==> src/rtl/alu_beta_arbiter.sv <==
// alu_beta_arbiter: two-requester round-robin front end for the slave ALU.
// Results are buffered in a small response FIFO with flush support.

package alu_beta_pkg;
  localparam logic [5:0] ALU_SLL  = 6'h00;
  localparam logic [5:0] ALU_SRL  = 6'h02;
  localparam logic [5:0] ALU_SRA  = 6'h03;
  localparam logic [5:0] ALU_LUI  = 6'h0F;
  localparam logic [5:0] ALU_ADD  = 6'h20;
  localparam logic [5:0] ALU_ADDU = 6'h21;
  localparam logic [5:0] ALU_SUB  = 6'h22;
  localparam logic [5:0] ALU_SUBU = 6'h23;
  localparam logic [5:0] ALU_AND  = 6'h24;
  localparam logic [5:0] ALU_OR   = 6'h25;
  localparam logic [5:0] ALU_XOR  = 6'h26;
  localparam logic [5:0] ALU_NOR  = 6'h27;
  localparam logic [5:0] ALU_SLT  = 6'h2A;
  localparam logic [5:0] ALU_SLTU = 6'h2B;
endpackage

module alu_beta
  import alu_beta_pkg::*;
(
  input  logic [5:0]  op_i,
  input  logic [31:0] a_i,
  input  logic [31:0] b_i,
  output logic [31:0] result_o,
  output logic        ovf_o
);

  logic [31:0] sum;
  logic [31:0] diff;
  logic [4:0]  sh;

  assign sum  = a_i + b_i;
  assign diff = a_i - b_i;
  assign sh   = a_i[4:0];

  // Operation decode; only signed add/sub report overflow.
  always_comb begin
    result_o = '0;
    ovf_o    = 1'b0;
    case (op_i)
      ALU_ADD: begin
        result_o = sum;
        ovf_o    = (a_i[31] ~^ b_i[31]) & (sum[31] ^ a_i[31]);
      end
      ALU_ADDU: result_o = sum;
      ALU_SUB: begin
        result_o = diff;
        ovf_o    = (a_i[31] ^ b_i[31]) & (diff[31] ^ a_i[31]);
      end
      ALU_SUBU: result_o = diff;
      ALU_AND:  result_o = a_i & b_i;
      ALU_OR:   result_o = a_i | b_i;
      ALU_XOR:  result_o = a_i ^ b_i;
      ALU_NOR:  result_o = ~(a_i | b_i);
      ALU_SLT:  result_o = {31'b0, $signed(a_i) < $signed(b_i)};
      ALU_SLTU: result_o = {31'b0, a_i < b_i};
      ALU_SLL:  result_o = b_i << sh;
      ALU_SRL:  result_o = b_i >> sh;
      ALU_SRA:  result_o = 32'($signed(b_i) >>> sh);
      ALU_LUI:  result_o = {b_i[15:0], 16'h0000};
      default: begin
        result_o = '0;
        ovf_o    = 1'b0;
      end
    endcase
  end

endmodule

module alu_beta_arbiter
  import alu_beta_pkg::*;
#(
  parameter int unsigned RSP_DEPTH = 2
) (
  input  logic             clk,
  input  logic             rst,
  input  logic [1:0]       req_valid,
  output logic [1:0]       req_ready,
  input  logic [1:0][5:0]  req_op,
  input  logic [1:0][31:0] req_src_a,
  input  logic [1:0][31:0] req_src_b,
  input  logic             flush,
  output logic             rsp_valid,
  input  logic             rsp_ready,
  output logic [31:0]      rsp_result,
  output logic             rsp_overflow,
  output logic             rsp_id
);

  localparam int unsigned PW =
    (RSP_DEPTH > 1) ? $clog2(RSP_DEPTH) : 1;
  localparam int unsigned CW = $clog2(RSP_DEPTH + 1);
  localparam logic [CW-1:0] DEPTH_C = CW'(RSP_DEPTH);
  localparam logic [PW-1:0] LAST_C  = PW'(RSP_DEPTH - 1);

  logic          prio_q, prio_d;
  logic [PW-1:0] rptr_q, rptr_d;
  logic [PW-1:0] wptr_q, wptr_d;
  logic [CW-1:0] cnt_q, cnt_d;

  logic [31:0]          res_q [RSP_DEPTH];
  logic [RSP_DEPTH-1:0] ovf_q;
  logic [RSP_DEPTH-1:0] id_q;

  logic        cand;
  logic        any_v;
  logic        pop;
  logic        push;
  logic        space;
  logic [5:0]  alu_op;
  logic [31:0] alu_a;
  logic [31:0] alu_b;
  logic [31:0] alu_res;
  logic        alu_ovf;

  function automatic logic [PW-1:0] inc(input logic [PW-1:0] p);
    return (p == LAST_C) ? '0 : p + PW'(1);
  endfunction

  assign any_v = |req_valid;
  assign pop   = rsp_valid & rsp_ready;
  assign space = (cnt_q < DEPTH_C) | pop;
  assign push  = |req_ready;

  // Candidate: a lone requester wins, otherwise the priority holder.
  always_comb begin
    cand = 1'b0;
    unique case (1'b1)
      (req_valid == 2'b11): cand = prio_q;
      (req_valid == 2'b10): cand = 1'b1;
      default:              cand = 1'b0;
    endcase
  end

  // Grant only when there is room and no flush or reset.
  always_comb begin
    req_ready = '0;
    if (any_v & space & ~flush & ~rst) begin
      req_ready[cand] = 1'b1;
    end
  end

  // Single ALU shared through the candidate mux.
  always_comb begin
    alu_op = '0;
    alu_a  = '0;
    alu_b  = '0;
    if (any_v) begin
      alu_op = req_op[cand];
      alu_a  = req_src_a[cand];
      alu_b  = req_src_b[cand];
    end
  end

  alu_beta u_alu (
    .op_i     (alu_op),
    .a_i      (alu_a),
    .b_i      (alu_b),
    .result_o (alu_res),
    .ovf_o    (alu_ovf)
  );

  // Next-state for priority, pointers and occupancy.
  always_comb begin
    prio_d = prio_q;
    rptr_d = rptr_q;
    wptr_d = wptr_q;
    cnt_d  = cnt_q;
    if (flush) begin
      rptr_d = '0;
      wptr_d = '0;
      cnt_d  = '0;
    end else begin
      if (push) begin
        wptr_d = inc(wptr_q);
        prio_d = ~cand;
      end
      if (pop) begin
        rptr_d = inc(rptr_q);
      end
      unique case ({push, pop})
        2'b10:   cnt_d = cnt_q + CW'(1);
        2'b01:   cnt_d = cnt_q - CW'(1);
        default: cnt_d = cnt_q;
      endcase
    end
  end

  // Control state registers.
  always_ff @(posedge clk or posedge rst) begin
    if (rst) begin
      prio_q <= 1'b0;
      rptr_q <= '0;
      wptr_q <= '0;
      cnt_q  <= '0;
    end else begin
      prio_q <= prio_d;
      rptr_q <= rptr_d;
      wptr_q <= wptr_d;
      cnt_q  <= cnt_d;
    end
  end

  // Response storage written at the tail on accept.
  always_ff @(posedge clk or posedge rst) begin
    if (rst) begin
      for (int i = 0; i < int'(RSP_DEPTH); i++) begin
        res_q[i] <= '0;
      end
      ovf_q <= '0;
      id_q  <= '0;
    end else if (push) begin
      res_q[wptr_q] <= alu_res;
      ovf_q[wptr_q] <= alu_ovf;
      id_q[wptr_q]  <= cand;
    end
  end

  assign rsp_valid    = (cnt_q != '0);
  assign rsp_result   = res_q[rptr_q];
  assign rsp_overflow = ovf_q[rptr_q];
  assign rsp_id       = id_q[rptr_q];

endmodule
==> config.mk <==
export PLATFORM = asap7
export DESIGN_NAME = alu_beta_arbiter
export DESIGN_NICKNAME = d
export VERILOG_FILES = /design/src/rtl/alu_beta_arbiter.sv
export SDC_FILE = /design/constraint.sdc
export NUM_CORES = 1
export LEC_CHECK = 0
export ABC_AREA = 1
export BUFFER_PORTS_ARGS = -buffer_cell BUFx2_ASAP7_75t_R
export CORE_UTILIZATION = 42
export CORNER = WC
export DETAILED_ROUTE_END_ITERATION = 6
export PLACE_DENSITY = 0.67
export SLEW_MARGIN = 20
export SYNTH_ARGS = -nofsm -noshare
export SYNTH_HDL_FRONTEND = slang
export SYNTH_SLANG_ARGS = --single-unit
==> constraint.sdc <==
# times in ps, capacitances in fF
create_clock -name clk -period 1150 [get_ports clk]
set_input_delay 172.5 -clock clk [delete_from_list [all_inputs] [get_ports clk]]
set_output_delay 172.5 -clock clk [all_outputs]
set_load 0.5 [all_outputs]
==> asap7_excerpts/config.mk <==
# Some lines of asap7/config.mk
# The design's config.mk overrides what is set with ?=.
export DONT_USE_CELLS          = *x1p*_ASAP7* *xp*_ASAP7*
export DONT_USE_CELLS          += SDF* ICG*
export PLACE_DENSITY ?= 0.60
export MIN_ROUTING_LAYER       ?= M2
export MIN_CLK_ROUTING_LAYER   ?= M4
export MAX_ROUTING_LAYER       ?= M7
==> asap7_excerpts/tech.lef <==
# Some lines of asap7/lef/asap7_tech_1x_201209.lef
LAYER M2
  TYPE ROUTING ;
  DIRECTION HORIZONTAL ;
  WIDTH 0.018 ;
  PITCH 0.045 0.036 ;
END M2
LAYER M3
  TYPE ROUTING ;
  DIRECTION VERTICAL ;
  PITCH 0.036 ;
  WIDTH 0.018 ;
END M3
LAYER M4
  TYPE ROUTING ;
  DIRECTION HORIZONTAL ;
  PITCH 0.048 ;
  WIDTH 0.024 ;
END M4
LAYER M5
  TYPE ROUTING ;
  DIRECTION VERTICAL ;
  PITCH 0.048 ;
  WIDTH 0.024 ;
END M5
LAYER M6
  TYPE ROUTING ;
  DIRECTION HORIZONTAL ;
  PITCH 0.064 ;
  WIDTH 0.032 ;
END M6
LAYER M7
  TYPE ROUTING ;
  DIRECTION VERTICAL ;
  PITCH 0.064 ;
  WIDTH 0.032 ;
  TYPE ROUTING ;
  DIRECTION VERTICAL ;
END M7
# Some lines of asap7/lef/asap7sc7p5t_28_R_1x_220121a.lef
SITE asap7sc7p5t
  CLASS CORE ;
  SIZE 0.054 BY 0.270 ;
END asap7sc7p5t
==> asap7_excerpts/setRC.tcl <==
# Some lines of asap7/setRC.tcl
# Resistance in kohm and capacitance in fF, per um of wire. Final timing uses extracted values instead.
set_layer_rc -layer M2 -resistance 4.62311E-02 -capacitance 1.84542E-01
set_layer_rc -layer M3 -resistance 3.63251E-02 -capacitance 1.53955E-01
set_layer_rc -layer M4 -resistance 2.03083E-02 -capacitance 1.89434E-01
set_layer_rc -layer M5 -resistance 1.93005E-02 -capacitance 1.71593E-01
set_layer_rc -layer M6 -resistance 1.18619E-02 -capacitance 1.76146E-01
set_layer_rc -layer M7 -resistance 1.25311E-02 -capacitance 1.47030E-01
set_wire_rc -signal -resistance 3.23151E-02 -capacitance 1.73323E-01
set_wire_rc -clock -resistance 5.13971E-02 -capacitance 1.44549E-01
==> asap7_excerpts/cells.lib <==
/* Parts of the Liberty data used for synthesis and timing (excerpt, values as in the source). It
   holds, for a selection of cell families, the type with the most total area after synthesis (run
   1). Some cells of the worst setup path after layout (run 1) are included. Delay tables are given
   for some arcs of that path, cut to the rows and columns near its slews and loads. Of an arc's
   conditions, only those that set its delay on the path are kept. All files have the units and
   conditions of the first. Everything else is left out. */
/* asap7/lib/NLDM/asap7sc7p5t_AO_RVT_SS_nldm_211120.lib.gz */
library (asap7sc7p5t_AO_RVT_SS_nldm_211120) {
  delay_model : table_lookup;
  capacitive_load_unit (1,ff);
  leakage_power_unit : "1pW";
  time_unit : "1ps";
  voltage_unit : "1V";
  input_threshold_pct_fall : 50;
  input_threshold_pct_rise : 50;
  nom_temperature : 100;
  nom_voltage : 0.63;
  output_threshold_pct_fall : 50;
  output_threshold_pct_rise : 50;
  slew_lower_threshold_pct_fall : 10;
  slew_lower_threshold_pct_rise : 10;
  slew_upper_threshold_pct_fall : 90;
  slew_upper_threshold_pct_rise : 90;
  operating_conditions (PVT_0P63V_100C) {
    process : 1;
    temperature : 100;
    voltage : 0.63;
  }
  cell (AOI21x1_ASAP7_75t_R) {
    area : 0.11664;
    leakage_power () {
      value : 1808.77;
    }
    pin (Y) {
      direction : output;
      function : "(!A1 * !B) + (!A2 * !B)";
    }
    pin (A1) {
      direction : input;
      capacitance : 1.02945;
    }
    pin (A2) {
      direction : input;
      capacitance : 0.885352;
    }
    pin (B) {
      direction : input;
      capacitance : 1.06635;
    }
  }
}
/* asap7/lib/NLDM/asap7sc7p5t_INVBUF_RVT_SS_nldm_220122.lib.gz */
library (asap7sc7p5t_INVBUF_RVT_SS_nldm_211120) {
  lu_table_template (delay_template_7x7_x1) {
    variable_1 : input_net_transition;
    variable_2 : total_output_net_capacitance;
  }
  cell (BUFx2_ASAP7_75t_R) {
    area : 0.0729;
    pin (Y) {
      direction : output;
      function : "A";
      timing () {
        related_pin : "A";
        timing_sense : positive_unate;
        timing_type : combinational;
        cell_fall (delay_template_7x7_x1) {
          index_1 ("40, 80, 160");
          index_2 ("5.76, 11.52");
          values ( \
            "52.5143, 66.8659", \
            "64.2226, 78.8034", \
            "79.6918, 94.6481" \
          );
        }
      }
    }
    pin (A) {
      direction : input;
      capacitance : 0.5065;
    }
  }
}
/* asap7/lib/NLDM/asap7sc7p5t_OA_RVT_SS_nldm_211120.lib.gz */
library (asap7sc7p5t_OA_RVT_SS_nldm_211120) {
  lu_table_template (delay_template_7x7_x1) {
    variable_1 : input_net_transition;
    variable_2 : total_output_net_capacitance;
  }
  cell (OA21x2_ASAP7_75t_R) {
    area : 0.10206;
    pin (Y) {
      direction : output;
      function : "(A1 * B) + (A2 * B)";
      timing () {
        related_pin : "A1";
        timing_sense : positive_unate;
        timing_type : combinational;
        cell_rise (delay_template_7x7_x1) {
          index_1 ("40, 80, 160");
          index_2 ("1.44, 2.88, 5.76");
          values ( \
            "41.7221, 47.4843, 57.5448", \
            "52.1148, 57.9889, 68.2096", \
            "66.5878, 72.7347, 82.9906" \
          );
        }
      }
    }
    pin (A1) {
      direction : input;
      capacitance : 0.513005;
    }
    pin (A2) {
      direction : input;
      capacitance : 0.542924;
    }
    pin (B) {
      direction : input;
      capacitance : 0.531608;
    }
  }
  cell (OAI21x1_ASAP7_75t_R) {
    area : 0.11664;
    leakage_power () {
      value : 1909.21;
    }
    pin (Y) {
      direction : output;
      function : "(!A1 * !A2) + (!B)";
    }
    pin (A1) {
      direction : input;
      capacitance : 1.02824;
    }
    pin (A2) {
      direction : input;
      capacitance : 0.874367;
    }
    pin (B) {
      direction : input;
      capacitance : 1.16756;
    }
  }
}
/* asap7/lib/NLDM/asap7sc7p5t_SEQ_RVT_SS_nldm_220123.lib */
library (asap7sc7p5t_SEQ_RVT_SS_nldm_220123) {
  lu_table_template (delay_template_7x7) {
    variable_1 : input_net_transition;
    variable_2 : total_output_net_capacitance;
  }
  cell (DFFASRHQNx1_ASAP7_75t_R) {
    area : 0.37908;
    leakage_power () {
      value : 4004.39;
    }
    pin (QN) {
      direction : output;
      function : "IQN";
      timing () {
        related_pin : "CLK";
        timing_sense : non_unate;
        timing_type : rising_edge;
        cell_fall (delay_template_7x7) {
          index_1 ("20, 40, 80");
          index_2 ("5.76, 11.52");
          values ( \
            "129.978, 162.66", \
            "136.878, 169.595", \
            "147.952, 180.674" \
          );
        }
      }
    }
    pin (CLK) {
      direction : input;
      capacitance : 0.433982;
    }
    pin (D) {
      direction : input;
      capacitance : 0.527811;
    }
    pin (RESETN) {
      direction : input;
      capacitance : 0.704025;
    }
    pin (SETN) {
      direction : input;
      capacitance : 1.02641;
    }
    ff (IQN,IQNN) {
      clear : "!SETN";
      clocked_on : "CLK";
      next_state : "!D";
      preset : "!RESETN";
    }
  }
}
/* asap7/lib/NLDM/asap7sc7p5t_SIMPLE_RVT_SS_nldm_211120.lib.gz */
library (asap7sc7p5t_SIMPLE_RVT_SS_nldm_211120) {
  lu_table_template (delay_template_7x7_x1) {
    variable_1 : input_net_transition;
    variable_2 : total_output_net_capacitance;
  }
  cell (FAx1_ASAP7_75t_R) {
    area : 0.20412;
    pin (CON) {
      direction : output;
      function : "(!A * !B) + (!A * !CI) + (!B * !CI)";
      timing () {
        related_pin : "CI";
        timing_sense : negative_unate;
        timing_type : combinational;
        when : "(!A * B)";
        cell_rise (delay_template_7x7_x1) {
          index_1 ("80, 160, 320");
          index_2 ("2.88, 5.76");
          values ( \
            "78.7871, 115.905", \
            "102.234, 142.413", \
            "133.055, 185.991" \
          );
        }
      }
    }
    pin (SN) {
      direction : output;
      function : "(A * B * !CI) + (A * !B * CI) + (!A * B * CI) + (!A * !B * !CI)";
    }
    pin (A) {
      direction : input;
      capacitance : 1.68142;
    }
    pin (B) {
      direction : input;
      capacitance : 1.83977;
    }
    pin (CI) {
      direction : input;
      capacitance : 1.3961;
    }
  }
  cell (NAND2x1_ASAP7_75t_R) {
    area : 0.08748;
    leakage_power () {
      value : 1019.9;
    }
    pin (Y) {
      direction : output;
      function : "(!A) + (!B)";
      timing () {
        related_pin : "B";
        timing_sense : negative_unate;
        timing_type : combinational;
        cell_fall (delay_template_7x7_x1) {
          index_1 ("5, 10, 20, 40");
          index_2 ("0.72, 1.44");
          values ( \
            "9.04854, 12.295", \
            "10.6959, 13.9157", \
            "13.6523, 17.3212", \
            "17.6222, 22.6604" \
          );
        }
      }
    }
    pin (A) {
      direction : input;
      capacitance : 0.924899;
    }
    pin (B) {
      direction : input;
      capacitance : 0.924444;
    }
  }
  cell (NOR2x1_ASAP7_75t_R) {
    area : 0.08748;
    leakage_power () {
      value : 1352.53;
    }
    pin (Y) {
      direction : output;
      function : "(!A * !B)";
    }
    pin (A) {
      direction : input;
      capacitance : 0.940205;
    }
    pin (B) {
      direction : input;
      capacitance : 0.955654;
    }
  }
  cell (NOR3x1_ASAP7_75t_R) {
    area : 0.16038;
    pin (Y) {
      direction : output;
      function : "(!A * !B * !C)";
      timing () {
        related_pin : "B";
        timing_sense : negative_unate;
        timing_type : combinational;
        cell_fall (delay_template_7x7_x1) {
          index_1 ("80, 160, 320");
          index_2 ("1.44, 2.88");
          values ( \
            "42.0527, 51.9829", \
            "58.5274, 71.9754", \
            "83.1161, 101.362" \
          );
        }
      }
    }
    pin (A) {
      direction : input;
      capacitance : 1.23665;
    }
    pin (B) {
      direction : input;
      capacitance : 1.19875;
    }
    pin (C) {
      direction : input;
      capacitance : 1.15363;
    }
  }
}
=== Use of the excerpt's cells after synthesis (run 1) ===
{| class="wikitable"
|+ Instances and area
! cell !! number !! area of all instances (µm²)
|-
| OAI21x1 || 403 || 47.006
|-
| NAND2x1 || 496 || 43.390
|-
| AOI21x1 || 364 || 42.457
|-
| DFFASRHQNx1 || 73 || 27.673
|-
| NOR2x1 || 280 || 24.494
|-
| BUFx2 || 73 || 5.322
|-
| NOR3x1 || 21 || 3.368
|-
| OA21x2 || 33 || 3.368
|-
| FAx1 || 2 || 0.408
|-
| types not in the excerpt (34) || 928 || 86.474
|-
| total || 2,673 || 283.960
|}

=== Slew, load and delay along the final worst setup path (run 1) ===
Loads are pin plus wire capacitance. Wire resistance can move a delay away from a plain table lookup.

* Kind: register -> register
* Launch clock arrival: 76.7 ps

{| class="wikitable"
|+ Arc by arc
! cell !! arc !! edges !! input wire delay (ps) !! input transition (ps) !! fanout !! load capacitance (fF) !! cell delay (ps) !! arrival at the output (ps)
|-
| DFFASRHQNx1 || CLK to QN || rise to fall || 0.0 || 25.2 || 5 || 8.19 || 144.1 || 220.8
|-
| NAND2x2 || A to Y || fall to rise || 3.4 || 116.2 || 2 || 3.12 || 52.0 || 276.2
|-
| NAND2x2 || B to Y || rise to fall || 0.2 || 57.0 || 10 || 9.54 || 43.7 || 320.1
|-
| BUFx2 || A to Y || fall to fall || 1.1 || 69.5 || 11 || 10.89 || 73.6 || 394.8
|-
| NAND2x1 || B to Y || fall to rise || 0.9 || 65.0 || 2 || 1.89 || 39.3 || 435.0
|-
| OAI21x1 || B to Y || rise to fall || 0.2 || 45.9 || 13 || 15.74 || 88.7 || 523.9
|-
| FAx1 || CI to CON || fall to rise || 4.1 || 166.7 || 4 || 4.20 || 122.0 || 650.0
|-
| NOR2x1 || A to Y || rise to fall || 0.3 || 173.0 || 2 || 1.62 || 57.6 || 708.0
|-
| OAI21x1 || A2 to Y || fall to rise || 0.1 || 57.7 || 4 || 5.15 || 56.3 || 764.4
|-
| NOR3x1 || B to Y || rise to fall || 1.1 || 89.8 || 2 || 2.40 || 50.8 || 816.3
|-
| NOR2x1 || B to Y || fall to rise || 0.4 || 50.1 || 3 || 2.58 || 37.2 || 853.9
|-
| OA21x2 || A1 to Y || rise to rise || 0.1 || 50.8 || 1 || 0.97 || 42.6 || 896.6
|-
| NAND2x1 || B to Y || rise to fall || 0.1 || 17.3 || 1 || 0.93 || 13.9 || 910.6
|-
| NAND2x1 || A to Y || fall to rise || 0.0 || 16.3 || 2 || 4.64 || 43.9 || 954.5
|-
| OAI21x1 || A2 to Y || rise to fall || 1.8 || 78.7 || 1 || 1.12 || 27.2 || 983.5
|-
| NAND2x1 || B to Y || fall to rise || 0.1 || 55.8 || 1 || 0.58 || 24.7 || 1,008.3
|}

* Arrival time: 1,008.4 ps
* Data required time: 1,195.5 ps
* Slack: 187.1 ps

==> results, run 1 <==
- The clock buffer count from CTS is 9.
- Of the available clock period, the critical path in the final layout requires 0.837.
- The largest vdd supply drop is slightly below 0.0007 V.
- The clock passes through at most 2 buffers.
- The final count of hold timing violations is 0.
- The region available for standard cell placement spans 673 µm².
- For the final routed database, the setup TNS stands at 0 ps.
- Routability-driven placement finished with a final weighted congestion of ~0.72.
- For this run, the post-layout net count is between 3000 and 4000.
- For this block, wires on M2 add up to between 3000 and 4000 µm.
- The largest net degree at the start of global routing is 63.
- The critical path launch point type is a flip-flop.
- The via count of the first global-routing pass is 21100.
- The number of DRC violations after detailed-routing iteration 0 is 420.
- The effective utilization at floorplan is 0.422.
- The category of cells accounting for the largest share of critical-path delay is simple AND/OR/NAND/NOR gates.
- The remaining routing DRC violations is 0.
- The area of the die is 784 µm².
- The total routed wirelength is a little over 9000 µm.
- The area growth from synthesis to layout is 7.35%.
- Summed over all layers, the global routing overflow is 0.
- The final number of max-transition violations is 0.
- The layout cell share with drive strength beyond 1 is 0.180.
- The peak clock frequency supported by timing is approximately 1000 MHz.
- The first global-routing pass estimated approximately 13000 µm of wire.
- The area share of the leading cell type in the synthesized netlist is 0.166.
- Once detail routing completed, the nets flagged for antenna violations numbered 0.
- Counting flops and latches in the post-synthesis netlist gives 73.
- The highest signal layer in the routed design is M6.
- The area of the multi-input gates is between 200 and 250 µm².
- CTS placed an instance of BUFx8 at the clock tree root.
- Walking the worst path, the cells encountered are NAND2x2 -> NAND2x2 -> BUFx2 -> NAND2x1 -> OAI21x1 -> FAx1 -> NOR2x1 -> OAI21x1 -> NOR3x1 -> NOR2x1 -> OA21x2 -> NAND2x1 -> NAND2x1 -> OAI21x1 -> NAND2x1.
- The cell accounting for the most synthesized area is OAI21x1.
- Setup repair after global routing left no endpoint under its margin.
- In this run the worst hold path is classified as reg -> reg.
- At the worst endpoint, the arrival time is just over 1000 ps.
- The CTS tree is built.
- For this run, the number of Yosys warnings is 1.
- The share of the Yosys chip area taken by registers is 0.0975.
- The floorplan has 96 rows.
- In this run the worst path has a maximum fanout of 13.
- The number of H-tree levels is 3.
- The most frequently used flop master after synthesis is DFFASRHQNx1.
- The post-cts sizing count is 0.
- The number of diodes added for antenna fixing is 0.
- The count of final setup violators is 0.
- The critical path required time is roughly 1200 ps.
- Among the stages of the critical path, the cell type that occurs most often is NAND2x1.
- The minimum setup slack in the final design is ~190 ps.
- The filler cells instantiated in the layout total roughly 3800.
- The critical path is of the reg -> reg type.
- The mean routed wirelength per cell is approximately 2.9 µm.
- The slowest stage cell on the critical path is DFFASRHQNx1.
- The unique cell type count in the Yosys netlist is 43.
- For this design the top-level I/O count stands at between 150 and 200.
- The routed design uses approximately 4000 µm of M3 wire.
- The element type at the critical path end is a flip-flop.
- The fraction of registers with async set/reset is 1.00.
- The total standard cell area after synthesis is between 200 and 300 µm².
- Summing all flip-flop and latch instances after layout gives ~28 µm².
- For this run, the slowest stage of the critical path takes ~140 ps.
- Dividing the detail-routed via count by the number of cells gives 8.04.
- The worst slack at placement is 136 ps.
- The later pin in the worst-skew pair is clocked with a latency of between 70 and 80 ps.
- At the pin with the least slew margin, the transition time is 257 ps.
- The average size of a mapped cell is between 0.1 and 0.15 µm².
- Headroom to the max-slew limit came out at 0.195.
- The routed design could run at a clock period as short as a little under 1000 ps.
- Detailed placement finished with a half-perimeter wire length of ~7700 µm.
- The largest clock skew in the final design is about 4.4 ps.
- Wire segments on M4 add up to around 1600 µm in the final route.
- The floorplan step set the die width to ~28 µm.
- The run finished with clean final reports.
- The number of buffers added to fix hold violations after cts is 0.
- The number of buffers and inverters on the critical path is 1.
- The max-capacitance violation count is 0.
- The die extent in y is 28.0 µm.
- Power spread over the standard cell area amounts to 1740 nW/µm².
- For this design the static power due to leakage is about 3.2 µW.
- The detailed router placed 25100 vias in this run.
- The register clock-pin slew on the reported worst setup and hold paths is about 25 ps.
- For this run, the detailed router's first-pass iteration total came to 5.
- After technology mapping, the gate count stands at 2673.
- Sorting the synthesized cells by area gives the leading types as OAI21x1 17%, NAND2x1 15%, AOI21x1 15%, DFFASRHQNx1 9.7%, NOR2x1 8.6%.
- Once the clock tree was built, the setup fixing pass inserted 0 buffers.
- Clock tree synthesis found a total of 73 sinks.
- The total of buffers placed on input and output ports is about 180.
- Across every metal layer, demand over resource in global routing totals 0.137.
-- cell families (layout without fill, tap and decap cells) --
logic type,count (synthesis),in the layout,share of synthesized area
simple gates,1124,1124,0.383
compound gates,1005,1005,0.405
buf+inv,410,541,0.0808
flops,73,73,0.0975
xor+xnor,51,51,0.0288
fa+ha+maj,9,9,0.00467
other cells,1,73,0.000154
-- report_power, final --
| part | total (µW) | leakage, µW | internal (µW) | switching (µW) |
|---|---|---|---|---|
| clock network | 46.4 | 0.0391 | 23.6 | 22.7 |
| logic | 397 | 2.99 | 136 | 258 |
| registers | 85.8 | 0.164 | 74.9 | 10.7 |
-- worst paths after layout --
| kind | start | end | slack (ps) | cells after the start |
|---|---|---|---|---|
| worst max-delay path | prio_q$_DFFE_PP0P_ | res_q[12]$_DFFE_PP0P_ | 187 | 15 |
| worst min register to register | res_q[40]$_DFFE_PP0P_ | res_q[40]$_DFFE_PP0P_ | 82 | 1 |
| worst min-delay path | res_q[40]$_DFFE_PP0P_ | res_q[40]$_DFFE_PP0P_ | 82 | 1 |
| worst max register to register | prio_q$_DFFE_PP0P_ | res_q[12]$_DFFE_PP0P_ | 187 | 15 |
| min in group asynchronous | rst | rptr_q$_DFFE_PP0P_ | 141 | 2 |
| max in group asynchronous | rst | res_q[26]$_DFFE_PP0P_ | 786 | 5 |
-- placed cells by master (no fill, tap or decap), drive strengths merged, types with 3 or more instances in the layout --
cell | Yosys | routed
AND2 | 135 | 135
AND3 | 23 | 23
AO21 | 141 | 141
AO22 | 4 | 4
AO221 | 3 | 3
AO32 | 5 | 5
AOI21 | 364 | 364
AOI211 | 21 | 21
AOI22 | 13 | 13
AOI221 | 3 | 3
BUF | 118 | 243
DFFASRHQN | 73 | 73
INV | 292 | 298
MAJ | 7 | 7
NAND2 | 506 | 506
NAND3 | 103 | 103
NOR2 | 290 | 290
NOR3 | 21 | 21
OA21 | 33 | 33
OA211 | 3 | 3
OAI21 | 403 | 403
OAI22 | 9 | 9
OR2 | 9 | 9
OR3 | 34 | 34
TIEHI | 1 | 73
XNOR2 | 18 | 18
XOR2 | 33 | 33
-- registers in the layout (all words and copies together), names as in the netlist --
register,cells
res_q,64
cnt_q,2
id_q,2
ovf_q,2
prio_q,1
rptr_q,1
wptr_q,1
-- synth_stat cells (7+ instances only) --
master and count:
BUFx6f 8, BUFx3 29, MAJx2 7, NOR3x1 21
AND3x1 23, AO21x1 141, AOI21x1 364, INVx1 288
NOR2x1 280, AND2x2 135, AOI211x1 21, OAI21x1 403
NAND2x1 496, XNOR2x2 18, NAND2x2 10, AOI22x1 13
DFFASRHQNx1 73, BUFx2 73, OAI22x1 9, OA21x2 33
NAND3x1 102, OR3x1 34, OR2x2 9, XOR2x2 33
NOR2x2 10
-- metrics by stage --
step	power (µW)	area, µm²	hold slack (ps)	utilization	cells
5_1_grt	548	305	85.6	0.453	3117
2_1_floorplan	408	287	78.3	-	2745
6_report	529	305	81.6	0.453	3117
3_5_place_dp	477	301	82.4	0.448	3095
4_1_cts	523	303	82.3	0.451	3111
3_3_place_gp	476	301	81.8	0.448	3095
-- layout make-up --
type / count / area share
flip-flops and latches: 73 / 0.0908
repair buffers: 233 / 0.0609
clock buffers: 10 / 0.00540
clock inverters: 6 / 0.00172
well taps: 241 / 0.0231
tie cells: 73 / 0.0105
multi-input cells: 2189 / 0.765
inverters: 292 / 0.0423
-- layer usage --
metal,global-route usage,vias to the layer above
M2,0.327,13500
M5,0.0273,4
M6,0,0
M1,-,9203
M3,0.253,2200
M4,0.0613,191
M7,0,-
(Power assumes the default switching activity.)
==> run 2, diff against run 1 <==
--- a/config.mk
+++ b/config.mk
@@ -5,12 +5,12 @@
 export SDC_FILE = /design/constraint.sdc
 export NUM_CORES = 1
 export LEC_CHECK = 0
-export ABC_AREA = 1
+export ABC_AREA = 0
 export BUFFER_PORTS_ARGS = -buffer_cell BUFx2_ASAP7_75t_R
 export CORE_UTILIZATION = 42
 export CORNER = WC
 export DETAILED_ROUTE_END_ITERATION = 6
-export PLACE_DENSITY = 0.67
+export PLACE_DENSITY = 0.7
 export SLEW_MARGIN = 20
 export SYNTH_ARGS = -nofsm -noshare
 export SYNTH_HDL_FRONTEND = slang
==> constraint.sdc (replaced) <==
# times in ps, capacitances in fF
create_clock -name clk -period 834 [get_ports clk]
set_input_delay 125.1 -clock clk [delete_from_list [all_inputs] [get_ports clk]]
set_output_delay 125.1 -clock clk [all_outputs]
set_load 0.5 [all_outputs]
==> results, run 2 <==
- The flow ran to the end, and the final reports show no timing, DRC or antenna violations.
- The library cells used most frequently in the layout, excluding fill and tap cells, are 500 x BUFx2, 252 x NAND2x1, 209 x OA21x2, 197 x AO21x1, 148 x OA211x2.
- The cell count after synthesis came out at 2188.
- The final count of hold timing violations was 0.
- In the synthesized netlist the dominant register cell turns out to be DFFASRHQNx1.
- IR analysis of the VDD net gives a maximum drop of between 0.001 and 0.0015 V.
- The XOR/XNOR share of the synthesized area is 0.0387.
- In the global route stage, M2 resource usage came out at 0.345.
- Of the post-synthesis cell area, the dominant cell type holds 0.109.
- The sequential fraction of the synthesis area is 0.109.
- By area the synthesized netlist is led by DFFASRHQNx1 11%, NAND2x1 8.7%, OA21x2 8.4%, AO21x1 6.9%, OA211x2 6.8%.
- The number of flip-flops in the largest register is 64.
- Setup repair after global routing left no endpoint under its margin.
- Port buffering added 182 buffers.
- The sequential cells in the finished layout cover a total of 27.7 µm².
- Of the total power, registers draw 0.168.
- The post-DP HPWL is 8340 µm.
- The worst setup path is of the reg -> reg kind.
- The CTS tree is built.
- The cell count of the worst reg-to-reg path is 14.
- The routing layer with the top usage in global route is M2.
- Clock-pin slew was measured on the worst setup and hold paths at roughly 25 ps.
- The number of H-tree levels is 3.
- Global routing finished with a remaining overflow of 0.
- The biggest area contributor in the post-synthesis netlist is DFFASRHQNx1.
- Ranked by flip-flop count, first place goes to res_q.
- The effective utilization at floorplan is 0.426.
- The worst pin sits at a relative slew slack of 0.411.
- Adding up every negative setup slack in the final design gives 0 ps.
- The final critical-path share of the clock period is 0.997.
- During I/O placement, the number of pins put on the boundary was 183.
- The synthesized-area fraction occupied by adder cells is 0.0332.
- The last weighted congestion value of the routability-driven placer is ~0.74.
- The setup check on the worst reg-to-reg path leaves a slack of about 2.7 ps.
- The largest clock skew in the final design is approximately 4.7 ps.
- From synthesis to final layout, the design area changed by 17.3%.
- For this run, global-route usage on M4 was measured as 0.0829.
- Dividing total power by cell area gives a power density of ~2700 nW/µm².
- In the synthesized netlist the async set-or-reset flop fraction comes to 1.00.
- The element type at the critical path end is a flip-flop.
- Static timing analysis puts the maximum clock frequency at between 1000 and 1500 MHz.
- Dividing the synthesized area by the synthesized cell count gives about 0.12 µm².
- The total standard cell area after synthesis is around 250 µm².
- Setup violations remaining at the end of the flow were counted as 0.
- The cell sitting at the root of the clock tree is a BUFx8.
- The most common cell in the netlist is NAND2x1.
- The final layout contains between 2000 and 3000 nets.
- The number of DRC violations after detailed-routing iteration 0 is 980.
- In the routed design, unresolved DRC markers number 0.
- The floorplan step set the die width to between 20 and 30 µm.
- After filler insertion, the fill cell instance count of the layout stands at 3045.
- The arrival time reported for the critical path endpoint is 880 ps.
- The first global-routing pass estimated roughly 14000 µm of wire.
- Hold timing on the final database bottoms out at a slack of about 57 ps.
- The final number of max-transition violations is 0.
- The die extent in y is roughly 27 µm.
- The cell leakage power is 3.43 µW.
- The area of the multi-input gates is 207 µm².
- For this run, the number of Yosys warnings is 1.
- The most common cell after layout, fill and taps aside is BUFx2.
- The mean routed wirelength per cell is about 3.5 µm.
- The switching portion of total power is 0.444.
- The first-pass iteration count of the detailed router is 4.
- Across all setup checks in the final design, the least slack found is between 2 and 3 ps.
- Of the total synthesized cell area, the portion taken by AND, OR, NAND and NOR gates is 0.286.
- The routed layout has approximately 27000 vias.
- Of the total power, combinational logic draws 0.751.
- Summed over all nets, the switching power comes to between 300 and 400 µW.
- The layout cell share with drive strength beyond 1 is 0.527.
- The destination of the worst register-to-register timing path is res_q[57]$_DFFE_PP0P_.
- In the routed layout, each cell is associated on average with a via count of approximately 9.5.
- The path class of the tightest hold or removal check is in -> async.
- For this run, the total global-route usage over all layers was measured as 0.160.
- At the pin with the least slew margin, the transition time is around 190 ps.
- Across the run, the number of max-cap violations was 0.
- The clock latency of the later-clocked register in the worst-skew pair is approximately 77 ps.
- Clock tree synthesis found a total of between 70 and 80 sinks.
- The number of different library cells used by synthesis comes to 50.
- The number of diodes added for antenna fixing is 0.
- The count of nets left with antenna violations once routing finished came out at 0.
- The clock buffer count from CTS is 9.
- With fillers left out, the area of the finished cells amounts to approximately 300 µm².
- The clock tree buffer depth is 2.
- The synthesized design contains 73 register bits.
- The floorplan row count is 90.
- For this run, global-route usage on M3 was measured as 0.308.
- The design internal power is 445 µW.
- The commonest cells after synthesis are 253 x NAND2x1, 209 x OA21x2, 199 x AO21x1.
- The total routed wirelength is ~10000 µm.
- The area of placed instances is 294 µm².
- The via count of the first global-routing pass came to 22800.
- For the worst setup path, the data required time is between 800 and 900 ps.
- Entering global routing, the biggest net connects 74 pins.
- The top fanout value on the critical path is 73.
- After layout, the minimum clock period comes to a little over 800 ps.
- The share of total power dissipated in the clock network is 0.081.
- The die covers roughly 710 µm².
- The worst slack at placement is -23.7 ps.
- The area fraction in compound gates after synthesis came to 0.457.
- The critical path launch point type is a flip-flop.
- By area, the combinational part of the netlist is dominated by compound AO/OA/AOI/OAI gates.
- The core box area is about 600 µm².
- In this run the critical register-to-register path is launched from prio_q$_DFFE_PP0P_.
==> run 2: cell types whose count changed after synthesis, sizes merged, moves of 58 or more <==
cell	delta
AO21	+58
AO221	+85
AOI21	-336
BUF	+82
INV	-236
NAND2	-249
NAND3	-77
NOR2	-249
OA21	+176
OA211	+145
OAI21	-371
OR3	+67
==> run 2: power by group through the flow <==
stage               Clock, µW  Combinational (µW)  Sequential (µW)
floorplan                   0                 445              135
global placement            0                 583              137
detailed placement          0                 589              137
CTS                      65.4                 590              136
global route             68.0                 619              138
finish                   65.3                 607              136
==> run 2: layout make-up <==
cell class                      instances  area share
Inverter                               56     0.00868
Timing Repair Buffer                  601       0.165
Sequential cell                        73      0.0931
Tap cell                              180      0.0176
Clock buffer                            9     0.00529
Tie cell                               73      0.0107
Clock inverter                          7     0.00226
Multi-Input combinational cell       1859       0.697
==> run 2: cell families (layout without fill, tap and decap cells) <==
group,after synthesis,after routing
AND/OR/NAND/NOR,784,785
adder cells (fa/ha/maj),63,63
other,1,73
flip-flops,73,73
XOR/XNOR,61,61
buffers and inverters,256,673
AO/OA/AOI/OAI,950,950
==> run 2: critical path, cell delays in order, from the launching register on <==
cell         delay, ps
DFFASRHQNx1         95
BUFx6f              42
NAND2x2             46
NAND3x2             30
AND2x4              38
BUFx6f              49
OA211x2             99
OA22x2              50
OA22x2              53
OA211x2             61
BUFx2               41
OA31x2              42
OA221x2             51
OAI21x1             23
OA21x2              38
==> run 2: metrics by stage <==
stage	instances	power [µW]	util
final	2858	808	0.499
after global routing	2858	824	0.499
after CTS	2854	791	0.498
after detailed placement	2838	726	0.494
after global placement	2838	719	0.494
after floorplan	2260	580	-
==> run 2: timing repair <==
action | 4_1_cts | 5_1_grt
endpoints found under the setup margin | 3 | 39
hold buffers | 0 | 0
setup buffers | 0 | 0
resized for setup | 1 | 4
pin swaps | 0 | 1
endpoints found under the hold margin | 0 | 0
gates cloned | 0 | 2
==> run 2: worst max path at each step <==
| stage | start | to | depth (start not counted) |
|---|---|---|---|
| floorplan | req_valid[0] | res_q[22]$_DFFE_PP0P_ | 19 |
| global placement | req_valid[0] | res_q[32]$_DFFE_PP0P_ | 14 |
| detailed placement | req_valid[0] | res_q[57]$_DFFE_PP0P_ | 15 |
| CTS | prio_q$_DFFE_PP0P_ | res_q[32]$_DFFE_PP0P_ | 14 |
| global route | prio_q$_DFFE_PP0P_ | res_q[61]$_DFFE_PP0P_ | 14 |
| finish | prio_q$_DFFE_PP0P_ | res_q[57]$_DFFE_PP0P_ | 14 |
==> run 2: routing by layer <==
layer / up-vias / wire length [µm]
M7: - / 0
M4: 473 / 2010
M6: 2 / 12
M1: 9249 / -
M3: 3302 / 4440
M2: 14200 / 2950
M5: 22 / 534
==> run 3, diff against run 2 <==
--- a/config.mk
+++ b/config.mk
@@ -5,7 +5,7 @@
 export SDC_FILE = /design/constraint.sdc
 export NUM_CORES = 1
 export LEC_CHECK = 0
-export ABC_AREA = 0
+export ABC_AREA = 1
 export BUFFER_PORTS_ARGS = -buffer_cell BUFx2_ASAP7_75t_R
 export CORE_UTILIZATION = 42
 export CORNER = WC
==> results, run 3 (same netlist as run 1, synthesis figures left out) <==
- TritonCTS built the clock tree.
- The clock share of power is 0.088.
- The post-DP HPWL is between 8000 and 9000 µm.
- The pre-antenna-repair detailed-routing pass consisted of 4 iterations.
- The min-delay analysis places its worst path in the category reg -> reg.
- The switching portion of total power is 0.536.
- Summed over all nets, the switching power comes to 407 µW.
- The number of clock buffers added by TritonCTS is 9.
- The routed design has between 9000 and 10000 µm of wire.
- The mean routed wirelength per cell is roughly 2.8 µm.
- Post-CTS timing repair inserted 0 buffers for setup.
- The via count of the first global-routing pass was 22000.
- In this run the worst path has a maximum fanout of 20.
- Across all hold checks on the routed design, the worst slack comes to between 80 and 90 ps.
- The register with the most flip-flops in the layout has 64 of them.
- Leaving out fill and tap cells, the most frequent cell in the layout is NAND2x1.
- The detailed router placed 25700 vias in this run.
- The cell leakage power is ~3.5 µW.
- Across the VDD grid, the largest voltage drop is 0.00103 V.
- After global routing the overflow that remains totals 0.
- The startpoint identified for the worst hold timing path is res_q[39]$_DFFE_PP0P_.
- The register ranked first by flip-flop count is res_q.
- After detailed routing, the number of remaining DRC violations is 0.
- The layout cell share with drive strength beyond 1 is 0.230.
- The multi-input combinational cells in the finished layout cover a total of ~230 µm².
- Of the available clock period, the critical path in the final layout requires 0.956.
- The number of DRC violations after detailed-routing iteration 0 is roughly 400.
- Of the total power, registers draw 0.155.
- The number of buffers added to fix hold violations after cts is 0.
- Headroom to the max-slew limit came out at 0.255.
- The worst setup path is of the reg -> reg kind.
- The relative contribution of combinational cells to total power is 0.756.
- The total of buffers placed on input and output ports is 182.
- The count of fill cells added during filler insertion is roughly 3800.
- The floorplan has 96 rows.
- The final period demand of the worst path is about 800 ps.
- The final count of hold timing violations was 0.
- On the final layout, the worst clock skew is between 4 and 5 ps.
- Clock-pin slew was measured on the worst setup and hold paths at about 22 ps.
- Static timing analysis puts the maximum clock frequency at 1250 MHz.
- The number of placed instances with taps included is around 3300.
- For this run, the total global-route usage over all layers was measured as 0.139.
- The design internal power is around 350 µW.
- STA puts the critical path data arrival time at 842 ps.
- 0 antenna diodes ended up in the layout.
- The I/O pin total is approximately 180.
- Entering global routing, the biggest net connects between 70 and 80 pins.
- The net total in the final layout is ~3200.
- The number of H-tree levels is 3.
- The finished layout holds 3300 standard cells, fillers aside.
- The remaining number of nets flagged by the antenna check after routing is 0.
- The worst hold path terminates at res_q[39]$_DFFE_PP0P_.
- For the worst setup path, the data required time is between 800 and 900 ps.
- The register area is 27.7 µm².
- The average via count per standard cell is about 7.8.
- The element type at the critical path end is a flip-flop.
- At the pin with the least slew margin, the transition time is 238 ps.
- The cell count of the worst reg-to-reg path is 19.
- The reg-to-reg setup timing slack is around 37 ps.
- The die covers around 780 µm².
- The last weighted congestion value of the routability-driven placer is 0.716.
- In this run the deepest clock path goes through 2 buffers.
- The flow ran to the end, and the final reports show no timing, DRC or antenna violations.
- The final number of max-transition violations came to 0.
- The core box area is around 670 µm².
- Setup violations remaining at the end of the flow were counted as 0.
- In this run the critical register-to-register path is captured at res_q[47]$_DFFE_PP0P_.
- Gates resized during post-CTS repair numbered 0.
- The die extent in y is 28.0 µm.
- The die outline width is 28.0 µm.
- Counting every sink on the clock net gives 73.
- The count of cells along the worst hold path is 1.
- The critical path launch point type is a flip-flop.
- The power density over the cells is 2370 nW/µm².
- The buffer cell driving the clock tree root is BUFx8.
- The startpoint identified for the worst register-to-register timing path is prio_q$_DFFE_PP0P_.
- The global-route wire length before repair is ~13000 µm.
- Leaving out fill and tap cells, the most frequent cells in the layout are 495 x NAND2x1, 403 x OAI21x1, 364 x AOI21x1, 351 x BUFx2, 285 x INVx1.
- Setup repair after global routing left no endpoint under its margin.
- The max-capacitance violation count is 0.
- The clock latency of the later-clocked register in the worst-skew pair is about 76 ps.
- The initial utilization of the core area, before any placement, comes to 0.422.
- From synthesis to final layout, the design area changed by 12.7%.
run 3: critical path: stages, from the launching register on:
cell	delay, ps
DFFASRHQNx1	86
BUFx3	43
NAND2x2	33
BUFx6f	53
BUFx6f	60
AOI21x1	22
INVx1	27
NAND2x1	25
BUFx6f	39
XOR2x2	60
NOR2x1	42
AND2x2	53
NAND2x1	28
INVx1	19
NAND2x1	35
NAND2x1	27
AOI21x1	21
OA21x2	42
OAI21x1	18
NAND2x1	24
run 3: how the worst max path moves through the flow:
stage                            start                     to  slack (ps)  cells after the start
floorplan                 req_valid[0]  res_q[26]$_DFFE_PP0P_         -19                     24
global placement          req_valid[0]  res_q[58]$_DFFE_PP0P_          17                     20
detailed placement        req_valid[0]  res_q[59]$_DFFE_PP0P_          11                     19
CTS                 prio_q$_DFFE_PP0P_  res_q[47]$_DFFE_PP0P_          27                     18
global route        prio_q$_DFFE_PP0P_  res_q[47]$_DFFE_PP0P_          12                     19
finish              prio_q$_DFFE_PP0P_  res_q[47]$_DFFE_PP0P_          37                     19
run 3: through the flow:
| stage | TNS, ps | cell area [µm²] | util | total power, µW | setup WS, ps |
|---|---|---|---|---|---|
| 2_1_floorplan | -117 | 288 | - | 564 | -19.2 |
| 3_3_place_gp | 0 | 318 | 0.472 | 682 | 17.4 |
| 3_5_place_dp | 0 | 318 | 0.472 | 686 | 10.6 |
| 4_1_cts | 0 | 320 | 0.475 | 753 | 26.8 |
| 5_1_grt | 0 | 320 | 0.475 | 785 | 11.5 |
| 6_report | 0 | 320 | 0.475 | 759 | 36.7 |
run 3: power by group through the flow:
| stage | Sequential [µW] | Combinational [µW] | Clock, µW |
|---|---|---|---|
| floorplan | 117 | 446 | 0 |
| global placement | 119 | 563 | 0 |
| detailed placement | 120 | 566 | 0 |
| CTS | 118 | 567 | 67.7 |
| global route | 119 | 595 | 70.5 |
| finish | 118 | 574 | 67.1 |
run 3: layer usage:
layer | vias to the layer above | GRT usage | routed length [µm]
M7 | - | 0.000918 | 6
M6 | 2 | 0.0000782 | 18
M5 | 15 | 0.0227 | 220
M4 | 184 | 0.0619 | 1660
M3 | 2310 | 0.262 | 4190
M2 | 13700 | 0.333 | 3210
M1 | 9570 | - | -
run 3: final cells by class:
class                   count  share of cell area
multi-input cells        2189               0.729
repair buffers            417               0.105
flip-flops and latches     73              0.0864
inverters                 292              0.0404
well taps                 241              0.0220
tie cells                  73             0.00997
clock buffers              13             0.00656
clock inverters             2            0.000455
